==> src/rtl/execute_multicycle_pkg.sv <==
// exec_pkg: shared constants and types for the multicycle execute stage.
//   - funct codes recognised by the ALU and the multiply/HI path
//   - aluOp encodings coming from the main decoder
//   - operand forwarding select codes and the priority helper
//   - FSM state type for the multiply sequencer
package exec_pkg;

  localparam logic [5:0] FUNCT_MFHI  = 6'h10;
  localparam logic [5:0] FUNCT_MULTU = 6'h19;
  localparam logic [5:0] FUNCT_ADD   = 6'h20;
  localparam logic [5:0] FUNCT_ADDU  = 6'h21;
  localparam logic [5:0] FUNCT_SUB   = 6'h22;
  localparam logic [5:0] FUNCT_SUBU  = 6'h23;
  localparam logic [5:0] FUNCT_AND   = 6'h24;
  localparam logic [5:0] FUNCT_OR    = 6'h25;
  localparam logic [5:0] FUNCT_XOR   = 6'h26;
  localparam logic [5:0] FUNCT_NOR   = 6'h27;
  localparam logic [5:0] FUNCT_SLT   = 6'h2A;
  localparam logic [5:0] FUNCT_SLTU  = 6'h2B;

  localparam logic [1:0] ALUOP_MEM    = 2'b00;
  localparam logic [1:0] ALUOP_BRANCH = 2'b01;
  localparam logic [1:0] ALUOP_RTYPE  = 2'b10;
  localparam logic [1:0] ALUOP_ORI    = 2'b11;

  localparam logic [1:0] FWD_NOMINAL = 2'b00;
  localparam logic [1:0] FWD_MEMWB   = 2'b01;
  localparam logic [1:0] FWD_EXMEM   = 2'b10;

  typedef enum logic [1:0] {
    IDLE = 2'd0,
    BUSY = 2'd1,
    DONE = 2'd2
  } exec_state_t;

  // The younger producer (EX/MEM) always wins over MEM/WB.
  function automatic logic [1:0] fwd_select(input logic exmem_hit, input logic memwb_hit);
    if (exmem_hit) return FWD_EXMEM;
    else if (memwb_hit) return FWD_MEMWB;
    else return FWD_NOMINAL;
  endfunction

endpackage

==> src/rtl/execute_multicycle_if.sv <==
// execute_multicycle_if: bundle of every execute-stage signal except clk/rstN.
//   ID/EX side  : flush, idExValid, control fields, operands, register specifiers
//   MEM/WB side : memWbRegWrite, memWbRd, memWbData
//   EX/MEM side : exMemValid, control outputs, result, writeData, rdOut
//   stall       : back-pressure to PC, IF/ID and ID/EX
// master = upstream pipeline driving the stage, slave = the execute stage.
interface execute_multicycle_if #(
  parameter int DATA_W     = 32,
  parameter int REG_ADDR_W = 5
);
  logic                  flush;
  logic                  idExValid;
  logic [1:0]            writeBackControlIn;
  logic [1:0]            memAccessControlIn;
  logic [3:0]            calculationControl;
  logic [DATA_W-1:0]     readData1;
  logic [DATA_W-1:0]     readData2;
  logic [DATA_W-1:0]     immediateOperand;
  logic [REG_ADDR_W-1:0] rs;
  logic [REG_ADDR_W-1:0] rt;
  logic [REG_ADDR_W-1:0] rdIn;
  logic                  memWbRegWrite;
  logic [REG_ADDR_W-1:0] memWbRd;
  logic [DATA_W-1:0]     memWbData;
  logic                  stall;
  logic                  exMemValid;
  logic [1:0]            writeBackControlOut;
  logic [1:0]            memAccessControlOut;
  logic [DATA_W-1:0]     result;
  logic [DATA_W-1:0]     writeData;
  logic [REG_ADDR_W-1:0] rdOut;

  modport master (
    output flush, idExValid, writeBackControlIn, memAccessControlIn, calculationControl,
           readData1, readData2, immediateOperand, rs, rt, rdIn,
           memWbRegWrite, memWbRd, memWbData,
    input  stall, exMemValid, writeBackControlOut, memAccessControlOut, result, writeData, rdOut
  );

  modport slave (
    input  flush, idExValid, writeBackControlIn, memAccessControlIn, calculationControl,
           readData1, readData2, immediateOperand, rs, rt, rdIn,
           memWbRegWrite, memWbRd, memWbData,
    output stall, exMemValid, writeBackControlOut, memAccessControlOut, result, writeData, rdOut
  );
endinterface

==> src/rtl/execute_multicycle_alu.sv <==
// Alu: single-cycle integer ALU, DATA_W wide, results wrap modulo 2^DATA_W.
//   a, b   : operands
//   aluOp  : 00 add (mem), 01 sub (branch), 10 R-type by funct, 11 or (ori)
//   funct  : R-type function code
//   y      : result
module Alu
  import exec_pkg::*;
#(
  parameter int DATA_W = 32
) (
  input  logic [DATA_W-1:0] a,
  input  logic [DATA_W-1:0] b,
  input  logic [1:0]        aluOp,
  input  logic [5:0]        funct,
  output logic [DATA_W-1:0] y
);

  // Pure combinational decode; unknown R-type functs fall back to add.
  always_comb begin
    y = a + b;
    case (aluOp)
      ALUOP_MEM:    y = a + b;
      ALUOP_BRANCH: y = a - b;
      ALUOP_RTYPE: begin
        case (funct)
          FUNCT_ADD, FUNCT_ADDU: y = a + b;
          FUNCT_SUB, FUNCT_SUBU: y = a - b;
          FUNCT_AND:             y = a & b;
          FUNCT_OR:              y = a | b;
          FUNCT_XOR:             y = a ^ b;
          FUNCT_NOR:             y = ~(a | b);
          FUNCT_SLT:             y = {{(DATA_W-1){1'b0}}, $signed(a) < $signed(b)};
          FUNCT_SLTU:            y = {{(DATA_W-1){1'b0}}, a < b};
          default:               y = a + b;
        endcase
      end
      ALUOP_ORI:    y = a | b;
      default:      y = a + b;
    endcase
  end

endmodule

==> src/rtl/execute_multicycle_mul_iter.sv <==
// mul_iter: radix-2 shift-add unsigned multiplier, one iteration per falling edge.
//   clk, rstN : pipeline clock (negedge) and async active-low reset
//   start     : latch a/b and begin DATA_W iterations
//   flush     : abort any multiply in progress
//   a, b      : operands, sampled only on the start edge
//   done      : final iteration happens on the coming edge
//   product   : 2*DATA_W-bit product, valid once the count has reached zero
module mul_iter #(
  parameter int DATA_W = 32
) (
  input  logic                  clk,
  input  logic                  rstN,
  input  logic                  start,
  input  logic                  flush,
  input  logic [DATA_W-1:0]     a,
  input  logic [DATA_W-1:0]     b,
  output logic                  done,
  output logic [2*DATA_W-1:0]   product
);

  localparam int CNT_W = $clog2(DATA_W + 1);

  logic [2*DATA_W-1:0] mcand;
  logic [2*DATA_W-1:0] acc;
  logic [DATA_W-1:0]   mplier;
  logic [CNT_W-1:0]    count;

  // Multiplicand shifts left and multiplier shifts right, so only bit 0 of
  // the multiplier ever decides whether to accumulate.
  always_ff @(negedge clk or negedge rstN) begin
    if (!rstN) begin
      mcand  <= '0;
      acc    <= '0;
      mplier <= '0;
      count  <= '0;
    end else if (flush) begin
      count <= '0;
    end else if (start) begin
      mcand  <= {{DATA_W{1'b0}}, a};
      mplier <= b;
      acc    <= '0;
      count  <= CNT_W'(DATA_W);
    end else if (count != '0) begin
      if (mplier[0]) acc <= acc + mcand;
      mcand  <= mcand << 1;
      mplier <= mplier >> 1;
      count  <= count - 1'b1;
    end
  end

  assign done    = (count == CNT_W'(1));
  assign product = acc;

endmodule

==> src/rtl/execute_multicycle.sv <==
// execute_multicycle: execute stage with two-level forwarding, a single-cycle
// ALU path and an iterative MULTU that stalls upstream and writes HI.
//   clk  : pipeline clock, all state updates on the falling edge
//   rstN : asynchronous active-low reset
//   bus  : slave side of execute_multicycle_if (ID/EX in, MEM/WB in, EX/MEM out, stall)
module execute_multicycle
  import exec_pkg::*;
#(
  parameter int DATA_W     = 32,
  parameter int REG_ADDR_W = 5
) (
  input logic                  clk,
  input logic                  rstN,
  execute_multicycle_if.slave  bus
);

  logic                  reg_dst, alu_src;
  logic [1:0]            alu_op;
  logic [5:0]            funct;
  logic                  is_mult, is_mfhi;
  exec_state_t           state;
  logic                  ex_valid;
  logic [1:0]            ex_wb, ex_mem;
  logic [DATA_W-1:0]     ex_result, ex_wdata, hi;
  logic [REG_ADDR_W-1:0] ex_rd;
  logic                  exmem_can_fwd;
  logic [1:0]            sel_a, sel_b;
  logic [DATA_W-1:0]     operand1, operand2, rd2_fwd, alu_y, alu_or_hi;
  logic [REG_ADDR_W-1:0] dest_rd;
  logic                  mul_start, mul_done;
  logic [2*DATA_W-1:0]   product;

  assign {reg_dst, alu_op, alu_src} = bus.calculationControl;
  assign funct   = bus.immediateOperand[5:0];
  assign is_mult = bus.idExValid && (alu_op == ALUOP_RTYPE) && (funct == FUNCT_MULTU);
  assign is_mfhi = bus.idExValid && (alu_op == ALUOP_RTYPE) && (funct == FUNCT_MFHI);

  // A bubble in EX/MEM (valid low) must never forward, and r0 is hard-wired.
  assign exmem_can_fwd = ex_wb[1] && ex_valid && (ex_rd != '0);
  assign sel_a = fwd_select(exmem_can_fwd && (ex_rd == bus.rs),
                            bus.memWbRegWrite && (bus.memWbRd != '0) && (bus.memWbRd == bus.rs));
  assign sel_b = fwd_select(exmem_can_fwd && (ex_rd == bus.rt),
                            bus.memWbRegWrite && (bus.memWbRd != '0) && (bus.memWbRd == bus.rt));

  always_comb begin
    operand1 = bus.readData1;
    rd2_fwd  = bus.readData2;
    case (sel_a)
      FWD_EXMEM: operand1 = ex_result;
      FWD_MEMWB: operand1 = bus.memWbData;
      default:   operand1 = bus.readData1;
    endcase
    case (sel_b)
      FWD_EXMEM: rd2_fwd = ex_result;
      FWD_MEMWB: rd2_fwd = bus.memWbData;
      default:   rd2_fwd = bus.readData2;
    endcase
  end

  assign operand2  = alu_src ? bus.immediateOperand : rd2_fwd;
  assign dest_rd   = reg_dst ? bus.rdIn : bus.rt;
  assign alu_or_hi = is_mfhi ? hi : alu_y;

  Alu #(.DATA_W(DATA_W)) u_alu (
    .a     (operand1),
    .b     (operand2),
    .aluOp (alu_op),
    .funct (funct),
    .y     (alu_y)
  );

  assign mul_start = (state == IDLE) && is_mult && !bus.flush;

  mul_iter #(.DATA_W(DATA_W)) u_mul (
    .clk     (clk),
    .rstN    (rstN),
    .start   (mul_start),
    .flush   (bus.flush),
    .a       (operand1),
    .b       (operand2),
    .done    (mul_done),
    .product (product)
  );

  // In DONE the stall has already dropped, but ID/EX still holds the MULTU,
  // so its control and rd are taken from the live ID/EX inputs on that edge.
  always_ff @(negedge clk or negedge rstN) begin
    if (!rstN) begin
      state     <= IDLE;
      hi        <= '0;
      ex_valid  <= 1'b0;
      ex_wb     <= '0;
      ex_mem    <= '0;
      ex_result <= '0;
      ex_wdata  <= '0;
      ex_rd     <= '0;
    end else if (bus.flush) begin
      state    <= IDLE;
      ex_valid <= 1'b0;
      ex_wb    <= '0;
      ex_mem   <= '0;
    end else begin
      case (state)
        IDLE: begin
          if (is_mult || !bus.idExValid) begin
            if (is_mult) state <= BUSY;
            ex_valid <= 1'b0;
            ex_wb    <= '0;
            ex_mem   <= '0;
          end else begin
            ex_valid  <= 1'b1;
            ex_wb     <= bus.writeBackControlIn;
            ex_mem    <= bus.memAccessControlIn;
            ex_result <= alu_or_hi;
            ex_wdata  <= rd2_fwd;
            ex_rd     <= dest_rd;
          end
        end
        BUSY: begin
          if (mul_done) state <= DONE;
          ex_valid <= 1'b0;
          ex_wb    <= '0;
          ex_mem   <= '0;
        end
        DONE: begin
          state     <= IDLE;
          hi        <= product[2*DATA_W-1:DATA_W];
          ex_valid  <= bus.idExValid;
          ex_wb     <= bus.writeBackControlIn;
          ex_mem    <= bus.memAccessControlIn;
          ex_result <= product[DATA_W-1:0];
          ex_wdata  <= rd2_fwd;
          ex_rd     <= dest_rd;
        end
        default: state <= IDLE;
      endcase
    end
  end

  assign bus.stall               = ((state == IDLE) && is_mult) || (state == BUSY);
  assign bus.exMemValid          = ex_valid;
  assign bus.writeBackControlOut = ex_wb;
  assign bus.memAccessControlOut = ex_mem;
  assign bus.result              = ex_result;
  assign bus.writeData           = ex_wdata;
  assign bus.rdOut               = ex_rd;

endmodule

==> src/flat_wrapper.sv <==
// flat-port wrapper written by rule: the top's interface ports become plain ports
module execute_multicycle_flat import exec_pkg::*;
#(
  parameter int DATA_W     = 32,
  parameter int REG_ADDR_W = 5
)
  (clk, rstN, bus_flush, bus_idExValid, bus_writeBackControlIn, bus_memAccessControlIn, bus_calculationControl, bus_readData1, bus_readData2, bus_immediateOperand, bus_rs, bus_rt, bus_rdIn, bus_memWbRegWrite, bus_memWbRd, bus_memWbData, bus_stall, bus_exMemValid, bus_writeBackControlOut, bus_memAccessControlOut, bus_result, bus_writeData, bus_rdOut);
  execute_multicycle_if #(.DATA_W(DATA_W), .REG_ADDR_W(REG_ADDR_W)) bus_i ();
  input logic clk;
  input logic rstN;
  input wire logic [$bits(bus_i.flush)-1:0] bus_flush;
  input wire logic [$bits(bus_i.idExValid)-1:0] bus_idExValid;
  input wire logic [$bits(bus_i.writeBackControlIn)-1:0] bus_writeBackControlIn;
  input wire logic [$bits(bus_i.memAccessControlIn)-1:0] bus_memAccessControlIn;
  input wire logic [$bits(bus_i.calculationControl)-1:0] bus_calculationControl;
  input wire logic [$bits(bus_i.readData1)-1:0] bus_readData1;
  input wire logic [$bits(bus_i.readData2)-1:0] bus_readData2;
  input wire logic [$bits(bus_i.immediateOperand)-1:0] bus_immediateOperand;
  input wire logic [$bits(bus_i.rs)-1:0] bus_rs;
  input wire logic [$bits(bus_i.rt)-1:0] bus_rt;
  input wire logic [$bits(bus_i.rdIn)-1:0] bus_rdIn;
  input wire logic [$bits(bus_i.memWbRegWrite)-1:0] bus_memWbRegWrite;
  input wire logic [$bits(bus_i.memWbRd)-1:0] bus_memWbRd;
  input wire logic [$bits(bus_i.memWbData)-1:0] bus_memWbData;
  output wire logic [$bits(bus_i.stall)-1:0] bus_stall;
  output wire logic [$bits(bus_i.exMemValid)-1:0] bus_exMemValid;
  output wire logic [$bits(bus_i.writeBackControlOut)-1:0] bus_writeBackControlOut;
  output wire logic [$bits(bus_i.memAccessControlOut)-1:0] bus_memAccessControlOut;
  output wire logic [$bits(bus_i.result)-1:0] bus_result;
  output wire logic [$bits(bus_i.writeData)-1:0] bus_writeData;
  output wire logic [$bits(bus_i.rdOut)-1:0] bus_rdOut;
  assign bus_i.flush = bus_flush;
  assign bus_i.idExValid = bus_idExValid;
  assign bus_i.writeBackControlIn = bus_writeBackControlIn;
  assign bus_i.memAccessControlIn = bus_memAccessControlIn;
  assign bus_i.calculationControl = bus_calculationControl;
  assign bus_i.readData1 = bus_readData1;
  assign bus_i.readData2 = bus_readData2;
  assign bus_i.immediateOperand = bus_immediateOperand;
  assign bus_i.rs = bus_rs;
  assign bus_i.rt = bus_rt;
  assign bus_i.rdIn = bus_rdIn;
  assign bus_i.memWbRegWrite = bus_memWbRegWrite;
  assign bus_i.memWbRd = bus_memWbRd;
  assign bus_i.memWbData = bus_memWbData;
  assign bus_stall = bus_i.stall;
  assign bus_exMemValid = bus_i.exMemValid;
  assign bus_writeBackControlOut = bus_i.writeBackControlOut;
  assign bus_memAccessControlOut = bus_i.memAccessControlOut;
  assign bus_result = bus_i.result;
  assign bus_writeData = bus_i.writeData;
  assign bus_rdOut = bus_i.rdOut;
  execute_multicycle #(.DATA_W(DATA_W), .REG_ADDR_W(REG_ADDR_W)) u_core (.clk(clk), .rstN(rstN), .bus(bus_i));
endmodule
==> config.mk <==
export PLATFORM = asap7
export DESIGN_NAME = execute_multicycle_flat
export DESIGN_NICKNAME = d
export VERILOG_FILES = /design/src/rtl/execute_multicycle_pkg.sv /design/src/rtl/execute_multicycle_if.sv /design/src/rtl/execute_multicycle_alu.sv /design/src/rtl/execute_multicycle_mul_iter.sv /design/src/rtl/execute_multicycle.sv /design/src/flat_wrapper.sv
export SDC_FILE = /design/constraint.sdc
export NUM_CORES = 1
export LEC_CHECK = 0
export BUFFER_PORTS_ARGS = -buffer_cell BUFx2_ASAP7_75t_R
export CORE_ASPECT_RATIO = 0.8
export CORE_MARGIN = 1.5
export CORE_UTILIZATION = 35
export CORNER = TC
export CTS_CLUSTER_DIAMETER = 15
export DETAILED_ROUTE_END_ITERATION = 8
export PLACE_DENSITY = 0.58
export SLEW_MARGIN = 20
export SYNTH_ARGS = -nofsm -noshare
export SYNTH_HDL_FRONTEND = slang
export SYNTH_SLANG_ARGS = --single-unit
==> constraint.sdc <==
# times in ps, capacitances in fF
create_clock -name clk -period 1245 [get_ports clk]
set_input_delay 62.25 -clock clk [delete_from_list [all_inputs] [get_ports clk]]
set_output_delay 62.25 -clock clk [all_outputs]
set_load 3 [all_outputs]
==> asap7_excerpts/config.mk <==
# Some lines of asap7/config.mk
# The design's config.mk overrides what is set with ?=.
export DONT_USE_CELLS          = *x1p*_ASAP7* *xp*_ASAP7*
export DONT_USE_CELLS          += SDF* ICG*
export PLACE_DENSITY ?= 0.60
export MIN_ROUTING_LAYER       ?= M2
export MIN_CLK_ROUTING_LAYER   ?= M4
export MAX_ROUTING_LAYER       ?= M7
==> asap7_excerpts/tech.lef <==
# Some lines of asap7/lef/asap7_tech_1x_201209.lef
LAYER M2
  TYPE ROUTING ;
  DIRECTION HORIZONTAL ;
  WIDTH 0.018 ;
  PITCH 0.045 0.036 ;
END M2
LAYER M3
  TYPE ROUTING ;
  DIRECTION VERTICAL ;
  PITCH 0.036 ;
  WIDTH 0.018 ;
END M3
LAYER M4
  TYPE ROUTING ;
  DIRECTION HORIZONTAL ;
  PITCH 0.048 ;
  WIDTH 0.024 ;
END M4
LAYER M5
  TYPE ROUTING ;
  DIRECTION VERTICAL ;
  PITCH 0.048 ;
  WIDTH 0.024 ;
END M5
LAYER M6
  TYPE ROUTING ;
  DIRECTION HORIZONTAL ;
  PITCH 0.064 ;
  WIDTH 0.032 ;
END M6
LAYER M7
  TYPE ROUTING ;
  DIRECTION VERTICAL ;
  PITCH 0.064 ;
  WIDTH 0.032 ;
  TYPE ROUTING ;
  DIRECTION VERTICAL ;
END M7
# Some lines of asap7/lef/asap7sc7p5t_28_R_1x_220121a.lef
SITE asap7sc7p5t
  CLASS CORE ;
  SIZE 0.054 BY 0.270 ;
END asap7sc7p5t
==> asap7_excerpts/setRC.tcl <==
# Some lines of asap7/setRC.tcl
# Resistance in kohm and capacitance in fF, per um of wire. Final timing uses extracted values instead.
set_layer_rc -layer M2 -resistance 4.62311E-02 -capacitance 1.84542E-01
set_layer_rc -layer M3 -resistance 3.63251E-02 -capacitance 1.53955E-01
set_layer_rc -layer M4 -resistance 2.03083E-02 -capacitance 1.89434E-01
set_layer_rc -layer M5 -resistance 1.93005E-02 -capacitance 1.71593E-01
set_layer_rc -layer M6 -resistance 1.18619E-02 -capacitance 1.76146E-01
set_layer_rc -layer M7 -resistance 1.25311E-02 -capacitance 1.47030E-01
set_wire_rc -signal -resistance 3.23151E-02 -capacitance 1.73323E-01
set_wire_rc -clock -resistance 5.13971E-02 -capacitance 1.44549E-01
==> asap7_excerpts/cells.lib <==
/* Excerpt of the cell library that the flow read, with its values unchanged. It holds, for a
   selection of cell families, the type with the most instances after synthesis (run 1). Units and
   nominal conditions, the same in each file, are given once. Everything else is left out. */
/* asap7/lib/NLDM/asap7sc7p5t_AO_RVT_TT_nldm_211120.lib.gz */
library (asap7sc7p5t_AO_RVT_TT_nldm_211120) {
  delay_model : table_lookup;
  capacitive_load_unit (1,ff);
  leakage_power_unit : "1pW";
  time_unit : "1ps";
  voltage_unit : "1V";
  nom_temperature : 25;
  nom_voltage : 0.7;
  operating_conditions (PVT_0P7V_25C) {
    process : 1;
    temperature : 25;
    voltage : 0.7;
  }
  cell (AO21x1_ASAP7_75t_R) {
    area : 0.08748;
    leakage_power () {
      value : 121.333;
    }
    pin (Y) {
      direction : output;
      function : "(A1 * A2) + (B)";
      max_capacitance : 46.08;
    }
    pin (A1) {
      direction : input;
      capacitance : 0.556025;
      rise_capacitance : 0.556025;
      fall_capacitance : 0.547479;
    }
    pin (A2) {
      direction : input;
      capacitance : 0.57002;
      rise_capacitance : 0.57002;
      fall_capacitance : 0.56961;
    }
    pin (B) {
      direction : input;
      capacitance : 0.570737;
      rise_capacitance : 0.56451;
      fall_capacitance : 0.570737;
    }
  }
}
/* asap7/lib/NLDM/asap7sc7p5t_INVBUF_RVT_TT_nldm_220122.lib.gz */
library (asap7sc7p5t_INVBUF_RVT_TT_nldm_211120) {
  cell (INVx1_ASAP7_75t_R) {
    area : 0.04374;
    leakage_power () {
      value : 51.1588;
    }
    pin (Y) {
      direction : output;
      function : "!A";
      max_capacitance : 46.08;
    }
    pin (A) {
      direction : input;
      capacitance : 0.619928;
      rise_capacitance : 0.619928;
      fall_capacitance : 0.619647;
    }
  }
}
/* asap7/lib/NLDM/asap7sc7p5t_SEQ_RVT_TT_nldm_220123.lib */
library (asap7sc7p5t_SEQ_RVT_TT_nldm_220123) {
  cell (DFFASRHQNx1_ASAP7_75t_R) {
    area : 0.37908;
    leakage_power () {
      value : 288.555;
    }
    pin (QN) {
      direction : output;
      function : "IQN";
      max_capacitance : 46.08;
    }
    pin (CLK) {
      direction : input;
      capacitance : 0.462899;
      rise_capacitance : 0.462899;
      fall_capacitance : 0.461096;
    }
    pin (D) {
      direction : input;
      capacitance : 0.561679;
      rise_capacitance : 0.561679;
      fall_capacitance : 0.558755;
    }
    pin (RESETN) {
      direction : input;
      capacitance : 0.73979;
      rise_capacitance : 0.73979;
      fall_capacitance : 0.737324;
    }
    pin (SETN) {
      direction : input;
      capacitance : 1.07945;
      rise_capacitance : 1.07724;
      fall_capacitance : 1.07945;
    }
    ff (IQN,IQNN) {
      clear : "!SETN";
      clocked_on : "CLK";
      next_state : "!D";
      preset : "!RESETN";
    }
  }
}
# Word level (Yosys, flattened, before mapping)
# Cells that the tools add are included.
[word_totals]
ff_bits = 274
latch_bits = 0
ramBits = 0
mem_bits_ro = 0
out_inout_bits = 75
wordCells = 124
n_memories = 0
[op_classes]
addsub = 4
mul = 0
div = 0
order_cmp = 2
n_eq_ne = 28
shift = 0
mux = 41
bitwise = 5
reduce_logical = 32
[ops]
columns = ["operator", "n"]
rows = [
  ["two-way mux 64 bit", 5],
  ["case mux 32 bit (2 select lines)", 4],
  ["case mux 32 bit (7 select lines)", 1],
  ["two-way mux 32 bit", 6],
  ["case mux 32 bit (4 select lines)", 1],
  ["adder 64 bit", 1],
  ["less-than comparator 32 bit", 2],
  ["equality test 6 bit, second input constant", 8],
  ["adder 32 bit", 1],
  ["bitwise AND 32 bit", 1],
  ["NOT 32 bit", 1],
  ["OR 32 bit", 1],
  ["subtractor 32 bit", 1],
  ["bitwise XOR 32 bit", 1],
  ["equality test 5 bit", 4],
  ["two-way mux 2 bit", 10],
  ["two-way mux 6 bit", 3],
  ["equality test 6 x 5 -> 1 bit, second input constant", 2],
  ["logical AND 1 bit", 12],
  ["case mux 2 bit (3 select lines)", 2],
  ["equality test 2 bit, second input constant", 5],
  ["two-way mux 5 bit", 2],
  ["case mux 5 bit (2 select lines)", 1],
  ["nonzero test 5 bit", 2],
  ["other kinds (20)", 35],
]

# Logic depth before layout (Yosys ltp)
# Gate-level depths: netlist (run 1).
[depth]
word_depth = 15
mapped_depth = 20

# By module
# Synthesis (run 1) repeated with hierarchy kept, for this count alone.
[unflattened]
cells_unflattened = 3648
hier_area_um2 = 454.225
[by_module_without_submodules]
columns = ["mod", "n_inst", "cells_per_inst", "area_per_inst_um2", "seq_area_each_um2"]
rows = [
  ["mul_iter", 1, 1683, 221.368, 62.927],
  ["execute_multicycle", 1, 941, 122.836, 40.941],
  ["Alu", 1, 1024, 110.021, 0.000],
]

# The excerpt's cells in the synthesized netlist (run 1)
[synth_cells_by_type]
columns = ["cell_type", "n", "total_area_um2"]
rows = [
  ["INVx1", 299, 13.078],
  ["AO21x1", 285, 24.932],
  ["DFFASRHQNx1", 274, 103.868],
  ["other types (52)", 2569, 289.734],
  ["total", 3427, 431.612],
]

==> impl_metrics.ini, run 1 <==
[clock_tree]
clk_pin_slew_ps = 10
postCtsHoldBufs = 0
cts_resized = 0
clkLatencyLatePin_ps = 113
cts_setup_buffers = 0
cts_root_buf = BUFx8
htree_levels = 1
cts_tree = done
ctsLongestPathBuffers = 3
cts_buffers = 20
cts_sinks = 274

[place]
dp_hpwl_mm = 11.4
numPlacedInstances = 4320
placed_area_um2 = 483
gp_congestion = 0.652
portBuffers = 235

[floorplan]
start_util = 0.355
ios = 236
core_mm2 = 0.00122
dieArea_mm2 = 0.00145
die-width_um = 42.3
chipHeight_um = 34.4
row_count = 115

[setup_path]
cp.required_ps = 717
end_kind = flop
cp_slowest_cell = OR4x1
slowest_delay_ps = 56
crit_chain = BUFx2 -> BUFx3 -> XOR2x2 -> OR4x1 -> BUFx6f -> BUFx6f -> BUFx6f -> OA21x2 -> OA31x2 -> BUFx3 -> OAI21x1 -> NAND2x2 -> OR4x1 -> OR2x2 -> OR5x1 -> AOI211x1 -> OAI21x1 -> AO32x1 -> OA221x2 -> OA21x2
critical_path_buf_inv_count = 6
critical_path.top_delay_family = simple AND/OR/NAND/NOR gates
critical_path_arrival_ps = 650
path_max_fanout = 14
worst_path_most_repeated_cell = BUFx6f
crit_type = input pin to flop
cp-start-kind = input pin

[layout]
design_area_um2 = 503
syn_to_final_growth_pct = 16.7
n_antenna_cell = 0
final_cells = 4628
layout-drive-gt1-share = 0.398
fin_nets = 4491

[routing]
final_antenna_net_count = 0
vias = 39400
wl_per_cell_um = 3.17
dr.pass1.iters = 4
drc = 0
wl_mm = 14.7
viasPerCell = 8.51
first_iter_violations = 957

[synthesis]
synthTopCellsByArea = DFFASRHQNx1 24%, AO21x1 5.8%, OA21x2 5.1%, OA211x2 4.8%, OR3x1 4.6%
yosysTopAreaCell = DFFASRHQNx1
synth_top_area_frac = 0.241
synth_area_um2 = 432
avgSynthCellArea_um2 = 0.126
yosysSeqAreaShare = 0.241
synth.distinct_cells = 55
yosysWarnings = 1
synthFlopType = DFFASRHQNx1
synth-async-reset-ratio = 1.00
syn_inst = 3427
synth-seq-cells = 274

[outcome]
status = complete, no violations

[global_routing]
grt_pass1_wl_mm = 20.8
grt-ovfl-total = 0
grt_pass1_vias = 33500
grt_use_total = 0.115
grt_max_degree = 100

[sta]
rsz0062_at_grt = false
slew_headroom = 0.217
hold_viol = 0
drv_slew = 0
worst_slew_pin_slew_ps = 251
timing.hold.ws_ps = 56.7
finClkSkew_ps = 13.8
setup_viol = 0

[run]
maxCapViolCount = 0

[power]
power.total_uw = 1980
peakVddDrop_mv = 1.78
power_density_mw_per_mm2 = 3940
p_leak_uw = 0.388

[hold_path]
min_path_type = flop to flop
==> area by class of cell <==
type | instances | area, um2
Sequential cell | 274 | 104
Multi-Input combinational cell | 2598 | 294
Clock inverter | 285 | 13.6
Clock buffer | 24 | 7.38
Tap cell | 288 | 8.40
Tie cell | 274 | 12.0
Fill cell | 6443 | 714
Timing Repair Buffer | 583 | 50.8
Inverter | 302 | 13.3
==> worst register-to-register path, stage delays in order, from the launching register on <==
cell	delay (ps)
DFFASRHQNx1	95
AND5x2	58
NOR3x2	68
AND2x2	99
BUFx3	46
AO221x1	40
AO21x1	36
NAND2x1	28
OR4x1	47
OR2x2	27
OR5x1	54
AOI211x1	28
OAI21x1	14
AO32x1	34
OA221x2	33
OA21x2	24
==> Yosys cell counts (7+ instances only) <==
cell type,number
AOI22x1,15
BUFx6f,19
AND5x1,11
DFFASRHQNx1,274
BUFx3,29
OR2x2,109
OAI21x1,161
AND3x1,178
XNOR2x2,106
INVx1,299
XNOR2x1,15
AOI211x1,23
AO221x1,59
AO22x1,18
OA31x2,70
MAJx2,114
NAND2x1,219
OA211x2,179
XOR2x2,83
OAI22x1,19
AND2x2,154
AOI21x1,77
AO31x2,36
BUFx2,198
NOR2x1,67
OR3x1,229
AO32x1,30
AO21x1,285
OR5x1,7
AOI221x1,14
OA21x2,215
OR4x1,23
NAND3x1,8
AND4x1,26
==> power breakdown <==
group | switching (uW) | internal (uW) | leakage [uW]
logic | 556 | 591 | 0.316
clock network | 191 | 171 | 0.0204
registers | 120 | 353 | 0.0513
==> logic make-up after synthesis <==
| group | synth area share |
|---|---|
| XOR/XNOR | 0.0763 |
| buffers and inverters | 0.0780 |
| AND/OR/NAND/NOR | 0.222 |
| flip-flops | 0.241 |
| adder cells (fa/ha/maj) | 0.0361 |
| AO/OA/AOI/OAI | 0.347 |
| other | 0.000101 |
==> per-layer routing <==
metal / GRT usage / routed length, um / part of all wire / vias to the layer above
M7: 0 / 0 / 0 / -
M3: 0.213 / 6550 / 0.45 / 3237
M1: - / - / - / 13800
M2: 0.282 / 5620 / 0.38 / 21900
M6: 0 / 8 / 0.00055 / 0
M5: 0.0249 / 472 / 0.032 / 6
M4: 0.0455 / 2020 / 0.14 / 498
==> through the flow <==
step	worst slack [ps]	util	TNS, ps
floorplan	-4.47	-	-6.40
global placement	-22.2	0.396	-151
detailed placement	-22.4	0.396	-184
CTS	80.4	0.414	0
global route	65.1	0.414	0
finish	66.8	0.414	0
==> registers in the layout, summed over array words and instances (netlist names) <==
name,cells
u_core.u_mul.count,6
u_core.bus.result,32
u_core.u_mul.mcand,64
u_core.u_mul.product,64
u_core.bus.memAccessControlOut,2
u_core.bus.writeBackControlOut,2
u_core.u_mul.mplier,32
u_core.bus.rdOut,5
u_core.bus.writeData,32
u_core.hi,32
u_core.bus.exMemValid,1
u_core.state,2
==> final timing paths <==
path	start	to	slack, ps	depth (start not counted)
worst max register to register	u_core.bus.rdOut[2]$_DFFE_NN0P_	u_core.bus.result[31]$_DFFE_NN0P_	500	15
worst max-delay path	bus_memWbRd[3]	u_core.bus.result[31]$_DFFE_NN0P_	67	20
worst min register to register	u_core.bus.writeData[19]$_DFFE_NN0P_	u_core.bus.writeData[19]$_DFFE_NN0P_	57	1
max in group asynchronous	rstN	u_core.hi[10]$_DFFE_NN0P_	472	3
worst min-delay path	u_core.bus.writeData[19]$_DFFE_NN0P_	u_core.bus.writeData[19]$_DFFE_NN0P_	57	1
min in group asynchronous	rstN	u_core.bus.result[0]$_DFFE_NN0P_	582	1
==> placed cells by master, fill, tap and decap left out, types with 178 or more instances in the layout <==
cell and count:
BUFx2 234, OR3x1 229, BUFx3 296, AO21x1 285, NAND2x1 219, TIEHIx1 274, AND3x1 178, INVx1 573
DFFASRHQNx1 274, OA211x2 179, OA21x2 215
Note: power is estimated with default switching activity, not from simulation.
==> inputs of run 2 (changes only) <==
--- a/config.mk
+++ b/config.mk
@@ -5,6 +5,7 @@
 export SDC_FILE = /design/constraint.sdc
 export NUM_CORES = 1
 export LEC_CHECK = 0
+export ABC_AREA = 1
 export BUFFER_PORTS_ARGS = -buffer_cell BUFx2_ASAP7_75t_R
 export CORE_ASPECT_RATIO = 0.8
 export CORE_MARGIN = 1.5
==> run 2 against run 1 <==
Against the previous run: sequential share of layout area grew 0.15 points; final cell count grew 5.6%; routed wire length grew 8.2%; register-to-register slack gained 82 ps; synthesized cell count grew 6.1%; critical path type unchanged.
==> impl_metrics.ini, run 2 <==
[global_routing]
grt_pass1_wl_mm = 21.9
grt_use_total = 0.128
grt_pass1_vias = 33400
grt_max_degree = 104
grt-ovfl-total = 0

[clock_tree]
clkLatencyLatePin_ps = 118
cts_resized = 0
postCtsHoldBufs = 0
htree_levels = 1
ctsLongestPathBuffers = 3
cts_setup_buffers = 0
clk_pin_slew_ps = 10
cts_tree = done
cts_root_buf = BUFx8
cts_sinks = 274
cts_buffers = 21

[place]
portBuffers = 235
place_ws_ps = -4.87
numPlacedInstances = 4576
dp_hpwl_mm = 12.8
gp_congestion = 0.687

[layout]
layout-drive-gt1-share = 0.270
fin_nets = 4751
n_antenna_cell = 0
final_cell_mix = 808 x INVx1, 394 x AO21x1, 326 x NAND2x1, 326 x NOR2x1, 308 x OAI21x1
final_cells = 4887
postLayoutCoreUtil = 0.413
syn_to_final_growth_pct = 17.2
layout_commonest_cell = INVx1

[synthesis]
avgSynthCellArea_um2 = 0.117
synthTopCellsByArea = DFFASRHQNx1 24%, OAI21x1 8.4%, AO21x1 8.1%, NAND2x1 6.7%, NOR2x1 6.7%
yosysMostFrequentCell = INVx1
synth_area_um2 = 426
yosysTopAreaCell = DFFASRHQNx1
syn_inst = 3636
synth-async-reset-ratio = 1.00
synthFlopType = DFFASRHQNx1
synth.top_cells.by_count = 532 x INVx1, 394 x AO21x1, 326 x NAND2x1, 326 x NOR2x1, 308 x OAI21x1
yosysWarnings = 1
yosysSeqAreaShare = 0.244
synth-seq-cells = 274
synth.distinct_cells = 53
synth_top_area_frac = 0.244

[power]
power_density_mw_per_mm2 = 3860
peakVddDrop_mv = 1.67
p_leak_uw = 0.388
power.total_uw = 1930

[routing]
vias = 39000
wl_mm = 15.9
wl_m4_mm = 2.34
wl_m2_mm = 5.67
drc = 0
wl_per_cell_um = 3.25
final_antenna_net_count = 0
first_iter_violations = 756
dr.pass1.iters = 5
viasPerCell = 7.97
wl_m3_mm = 7.17

[sta]
finClkSkew_ps = 18.4
setup_viol = 0
hold_viol = 0
tns_ps = 0
rsz0062_at_grt = false
drv_slew = 0
slew_headroom = 0.253
setup_slack_ps = 86.7
worst_slew_pin_slew_ps = 239

[floorplan]
dieArea_mm2 = 0.00144
row_count = 115
ios = 236
core_mm2 = 0.00121
start_util = 0.352
chipHeight_um = 34.2
die-width_um = 42.0

[setup_path]
path_max_fanout = 21
critical_path_arrival_ps = 620
end_kind = flop
cp-start-kind = input pin
cp.required_ps = 707
crit_type = input pin to flop

[hold_path]
min_path_type = flop to flop

[outcome]
status = complete, no violations

[run]
maxCapViolCount = 0
-- run 2: cell count changes after synthesis, moves of 144 or more --
cell,delta
OR3x1,-201
OA211x2,-173
INVx1,+233
OAI21x1,+147
AOI21x1,+144
NOR2x1,+259
-- run 2: worst paths after layout --
check	startpoint	cells past startpoint	end	slack [ps]
min in group asynchronous	rstN	1	u_core.u_mul.count[0]$_DFFE_NN0P_	577
hold / removal	u_core.bus.writeData[30]$_DFFE_NN0P_	1	u_core.bus.writeData[30]$_DFFE_NN0P_	57
setup reg to reg	u_core.bus.rdOut[4]$_DFFE_NN0P_	24	u_core.bus.result[13]$_DFFE_NN0P_	582
hold reg to reg	u_core.bus.writeData[30]$_DFFE_NN0P_	1	u_core.bus.writeData[30]$_DFFE_NN0P_	57
setup / recovery	bus_rt[0]	25	u_core.bus.result[13]$_DFFE_NN0P_	87
max in group asynchronous	rstN	2	u_core.u_mul.mplier[26]$_DFFE_NN0P_	526
-- run 2: critical path, stage by stage --
cell and delay [ps]:
BUFx2 22, XNOR2x2 34, NOR2x2 15, INVx1 18, NOR3x2 26, BUFx6f 37
NAND2x1 23, OAI21x1 18, OAI21x1 22, NAND2x2 21, INVx1 15, NAND2x1 16
NAND2x2 33, NAND2x2 28, NOR2x2 26, AND2x2 28, NAND2x2 18, AO21x1 30
NAND2x1 17, INVx1 13, OAI21x1 15, NAND2x1 12, NAND2x1 13, AOI21x1 19
OAI21x1 19
-- run 2: metrics by stage --
| step | cell area, um2 | hold slack [ps] |
|---|---|---|
| after CTS | 499 | 56.8 |
| after global routing | 500 | 58.4 |
| final | 500 | 57.0 |
| after floorplan | 438 | 54.8 |
| after global placement | 478 | 56.7 |
| after detailed placement | 478 | 57.2 |
-- run 2: cell families after synthesis --
| logic type | Yosys count | synth area share |
|---|---|---|
| flip-flops | 274 | 0.244 |
| other | 1 | 0.000103 |
| AO/OA/AOI/OAI | 1240 | 0.320 |
| adder cells (fa/ha/maj) | 12 | 0.00420 |
| AND/OR/NAND/NOR | 1277 | 0.296 |
| buffers and inverters | 701 | 0.0868 |
| XOR/XNOR | 131 | 0.0493 |
-- run 2: per-layer routing --
layer  vias to the layer above  global-route usage
M1                       13600                   -
M2                       21400               0.294
M3                        3293               0.241
M4                         572              0.0579
M5                          10              0.0357
M6                           2            0.000384
M7                           -                   0
-- run 2: layout make-up --
class	instances	area, um2
Fill cell	6540	711
Tie cell	274	12.0
Tap cell	288	8.40
Clock inverter	285	13.5
Inverter	571	25.8
Multi-Input combinational cell	2660	286
Sequential cell	274	104
Clock buffer	24	7.14
Timing Repair Buffer	511	43.5
-- run 2: where the power goes --
part / internal, uW / total, uW / leakage (uW) / switching [uW]
sequential: 394 / 515 / 0.0449 / 121
clock: 164 / 349 / 0.0193 / 185
combinational: 457 / 1070 / 0.323 / 609
total: 1010 / 1930 / 0.388 / 915
==> inputs of run 3 (changes only) <==
--- a/config.mk
+++ b/config.mk
@@ -9,11 +9,11 @@
 export BUFFER_PORTS_ARGS = -buffer_cell BUFx2_ASAP7_75t_R
 export CORE_ASPECT_RATIO = 0.8
 export CORE_MARGIN = 1.5
-export CORE_UTILIZATION = 35
+export CORE_UTILIZATION = 67
 export CORNER = TC
 export CTS_CLUSTER_DIAMETER = 15
 export DETAILED_ROUTE_END_ITERATION = 8
-export PLACE_DENSITY = 0.58
+export PLACE_DENSITY = 0.94
 export SLEW_MARGIN = 20
 export SYNTH_ARGS = -nofsm -noshare
 export SYNTH_HDL_FRONTEND = slang
==> run 3 against run 2 <==
Against the previous run: hold slack improved by 2.3 ps; utilization grew 36 points; via count is 1.9% higher; critical path type unchanged; flip-flop and latch count unchanged; die area shrank 45%; count of clock-buffer cells in the layout down 2; register-to-register slack lost 19 ps; total power down 0.28%; critical path depth shrank 3.
==> impl_metrics.ini, run 3 (synthesized netlist as in run 2, its figures left out) <==
[layout]
n_antenna_cell = 0
design_area_um2 = 485
fin_nets = 4615
syn_to_final_growth_pct = 13.8
layout-drive-gt1-share = 0.248
layout_commonest_cell = INVx1
final_cell_mix = 805 x INVx1, 394 x AO21x1, 326 x NAND2x1, 326 x NOR2x1, 308 x OAI21x1

[routing]
wl_per_cell_um = 3.05
vias = 39700
wl_m3_mm = 6.11
viasPerCell = 8.50
final_antenna_net_count = 0
wl_mm = 14.3
wl_m2_mm = 3.37
wl_m4_mm = 3.65
dr.pass1.iters = 7
drc = 0
first_iter_violations = 1049

[clock_tree]
cts_sinks = 274
cts_buffers = 19
clk_pin_slew_ps = 12
cts_tree = done
cts_resized = 0
ctsLongestPathBuffers = 3
clkLatencyLatePin_ps = 113
htree_levels = 1
cts_setup_buffers = 0
cts_root_buf = BUFx8
postCtsHoldBufs = 0

[sta]
worst_slew_pin_slew_ps = 224
finClkSkew_ps = 13.4
drv_slew = 0
hold_viol = 0
setup_viol = 0
rsz0062_at_grt = false
slew_headroom = 0.299

[power]
p_leak_uw = 0.370
power_density_mw_per_mm2 = 3960
peakVddDrop_mv = 2.96
power.total_uw = 1920

[setup_path]
critical_path_arrival_ps = 627
path_max_fanout = 16
end_kind = flop
worst_path_most_repeated_cell = NAND2x1
slowest_delay_ps = 57
crit_chain = BUFx2 -> XNOR2x2 -> NOR2x2 -> INVx1 -> NOR3x2 -> NOR2x2 -> NAND2x1 -> NAND2x1 -> OAI21x1 -> NAND3x1 -> NAND2x2 -> NAND2x1 -> NOR2x1 -> NAND2x1 -> INVx2 -> NAND2x2 -> NAND2x1 -> XOR2x2 -> NAND2x1 -> AOI21x1 -> OAI21x1 -> AOI22x1
crit_type = input pin to flop
cp_slowest_cell = NOR2x2
cp-start-kind = input pin
cp.required_ps = 704

[place]
placed_area_um2 = 463
gp_congestion = 0.778
dp_hpwl_mm = 10.9
portBuffers = 235

[floorplan]
core_um2 = 632
row_count = 83
dieArea_um2 = 798
die-width_um = 31.2
start_util = 0.675
chipHeight_um = 25.6
ios = 236

[global_routing]
grt-ovfl-total = 0
grt_max_degree = 167
grt_pass1_wl_mm = 20.3
grt_use_total = 0.208
grt_pass1_vias = 35100

[hold_path]
min_path_type = flop to flop

[run]
maxCapViolCount = 0

[outcome]
status = complete, no violations
==> run 3: cell types whose count changed in the layout (fill, tap and decap cells not counted) <==
cell	before	now
BUFx10	2	3
BUFx12f	0	2
BUFx24	2	3
BUFx3	244	118
BUFx6f	31	17
CKINVDCx11	0	1
CKINVDCx6p67	2	0
INVx1	808	805
INVx3	6	9
INVx5	0	2
==> run 3: worst paths after layout <==
check | depth (start not counted) | from | end | slack, ps
min reg2reg | 1 | u_core.bus.writeData[30]$_DFFE_NN0P_ | u_core.bus.writeData[30]$_DFFE_NN0P_ | 59
max in group asynchronous | 4 | rstN | u_core.u_mul.product[5]$_DFFE_NN0P_ | 432
max | 22 | bus_rt[0] | u_core.bus.result[15]$_DFFE_NN0P_ | 77
min in group asynchronous | 1 | rstN | u_core.u_mul.mplier[23]$_DFFE_NN0P_ | 582
max reg2reg | 24 | u_core.bus.rdOut[4]$_DFFE_NN0P_ | u_core.bus.result[10]$_DFFE_NN0P_ | 563
min | 1 | u_core.bus.writeData[30]$_DFFE_NN0P_ | u_core.bus.writeData[30]$_DFFE_NN0P_ | 59
==> run 3: cell type report <==
cell class | instances | area (um2)
clock inverter | 286 | 13.5
fill | 2532 | 146
timing repair buffer | 377 | 32.3
multi-input combinational | 2660 | 286
clock buffer | 22 | 6.50
inverter | 571 | 25.8
tie | 274 | 12.0
tap | 208 | 6.07
sequential | 274 | 104
==> run 3: routing by layer <==
layer	vias up	track usage
M4	955	0.149
M2	19900	0.418
M1	13400	-
M6	4	0.0190
M7	-	0
M5	86	0.0810
M3	5364	0.377
==> run 3: worst max-delay path: cells and delay by family <==
kind	cells	cell delay, ps
xor+xnor	2	72
compound gates	4	64
simple gates	13	358
buf+inv	3	56
==> run 3: through the flow <==
stage          cells  setup TNS, ps   util  hold WS, ps  setup slack (ps)
2_1_floorplan   3909              0      -         54.8              47.6
3_3_place_gp    4357              0  0.733         57.0              5.27
3_5_place_dp    4357          -14.8  0.733         57.7             -5.42
4_1_cts         4664              0  0.765         58.4              95.9
5_1_grt         4672              0  0.769         61.0              70.7
6_report        4672              0  0.769         59.3              77.1
==> run 3: power by group <==
group | internal (uW) | switching [uW] | total [uW]
combinational | 447 | 609 | 1060
clock | 154 | 196 | 350
sequential | 394 | 125 | 519
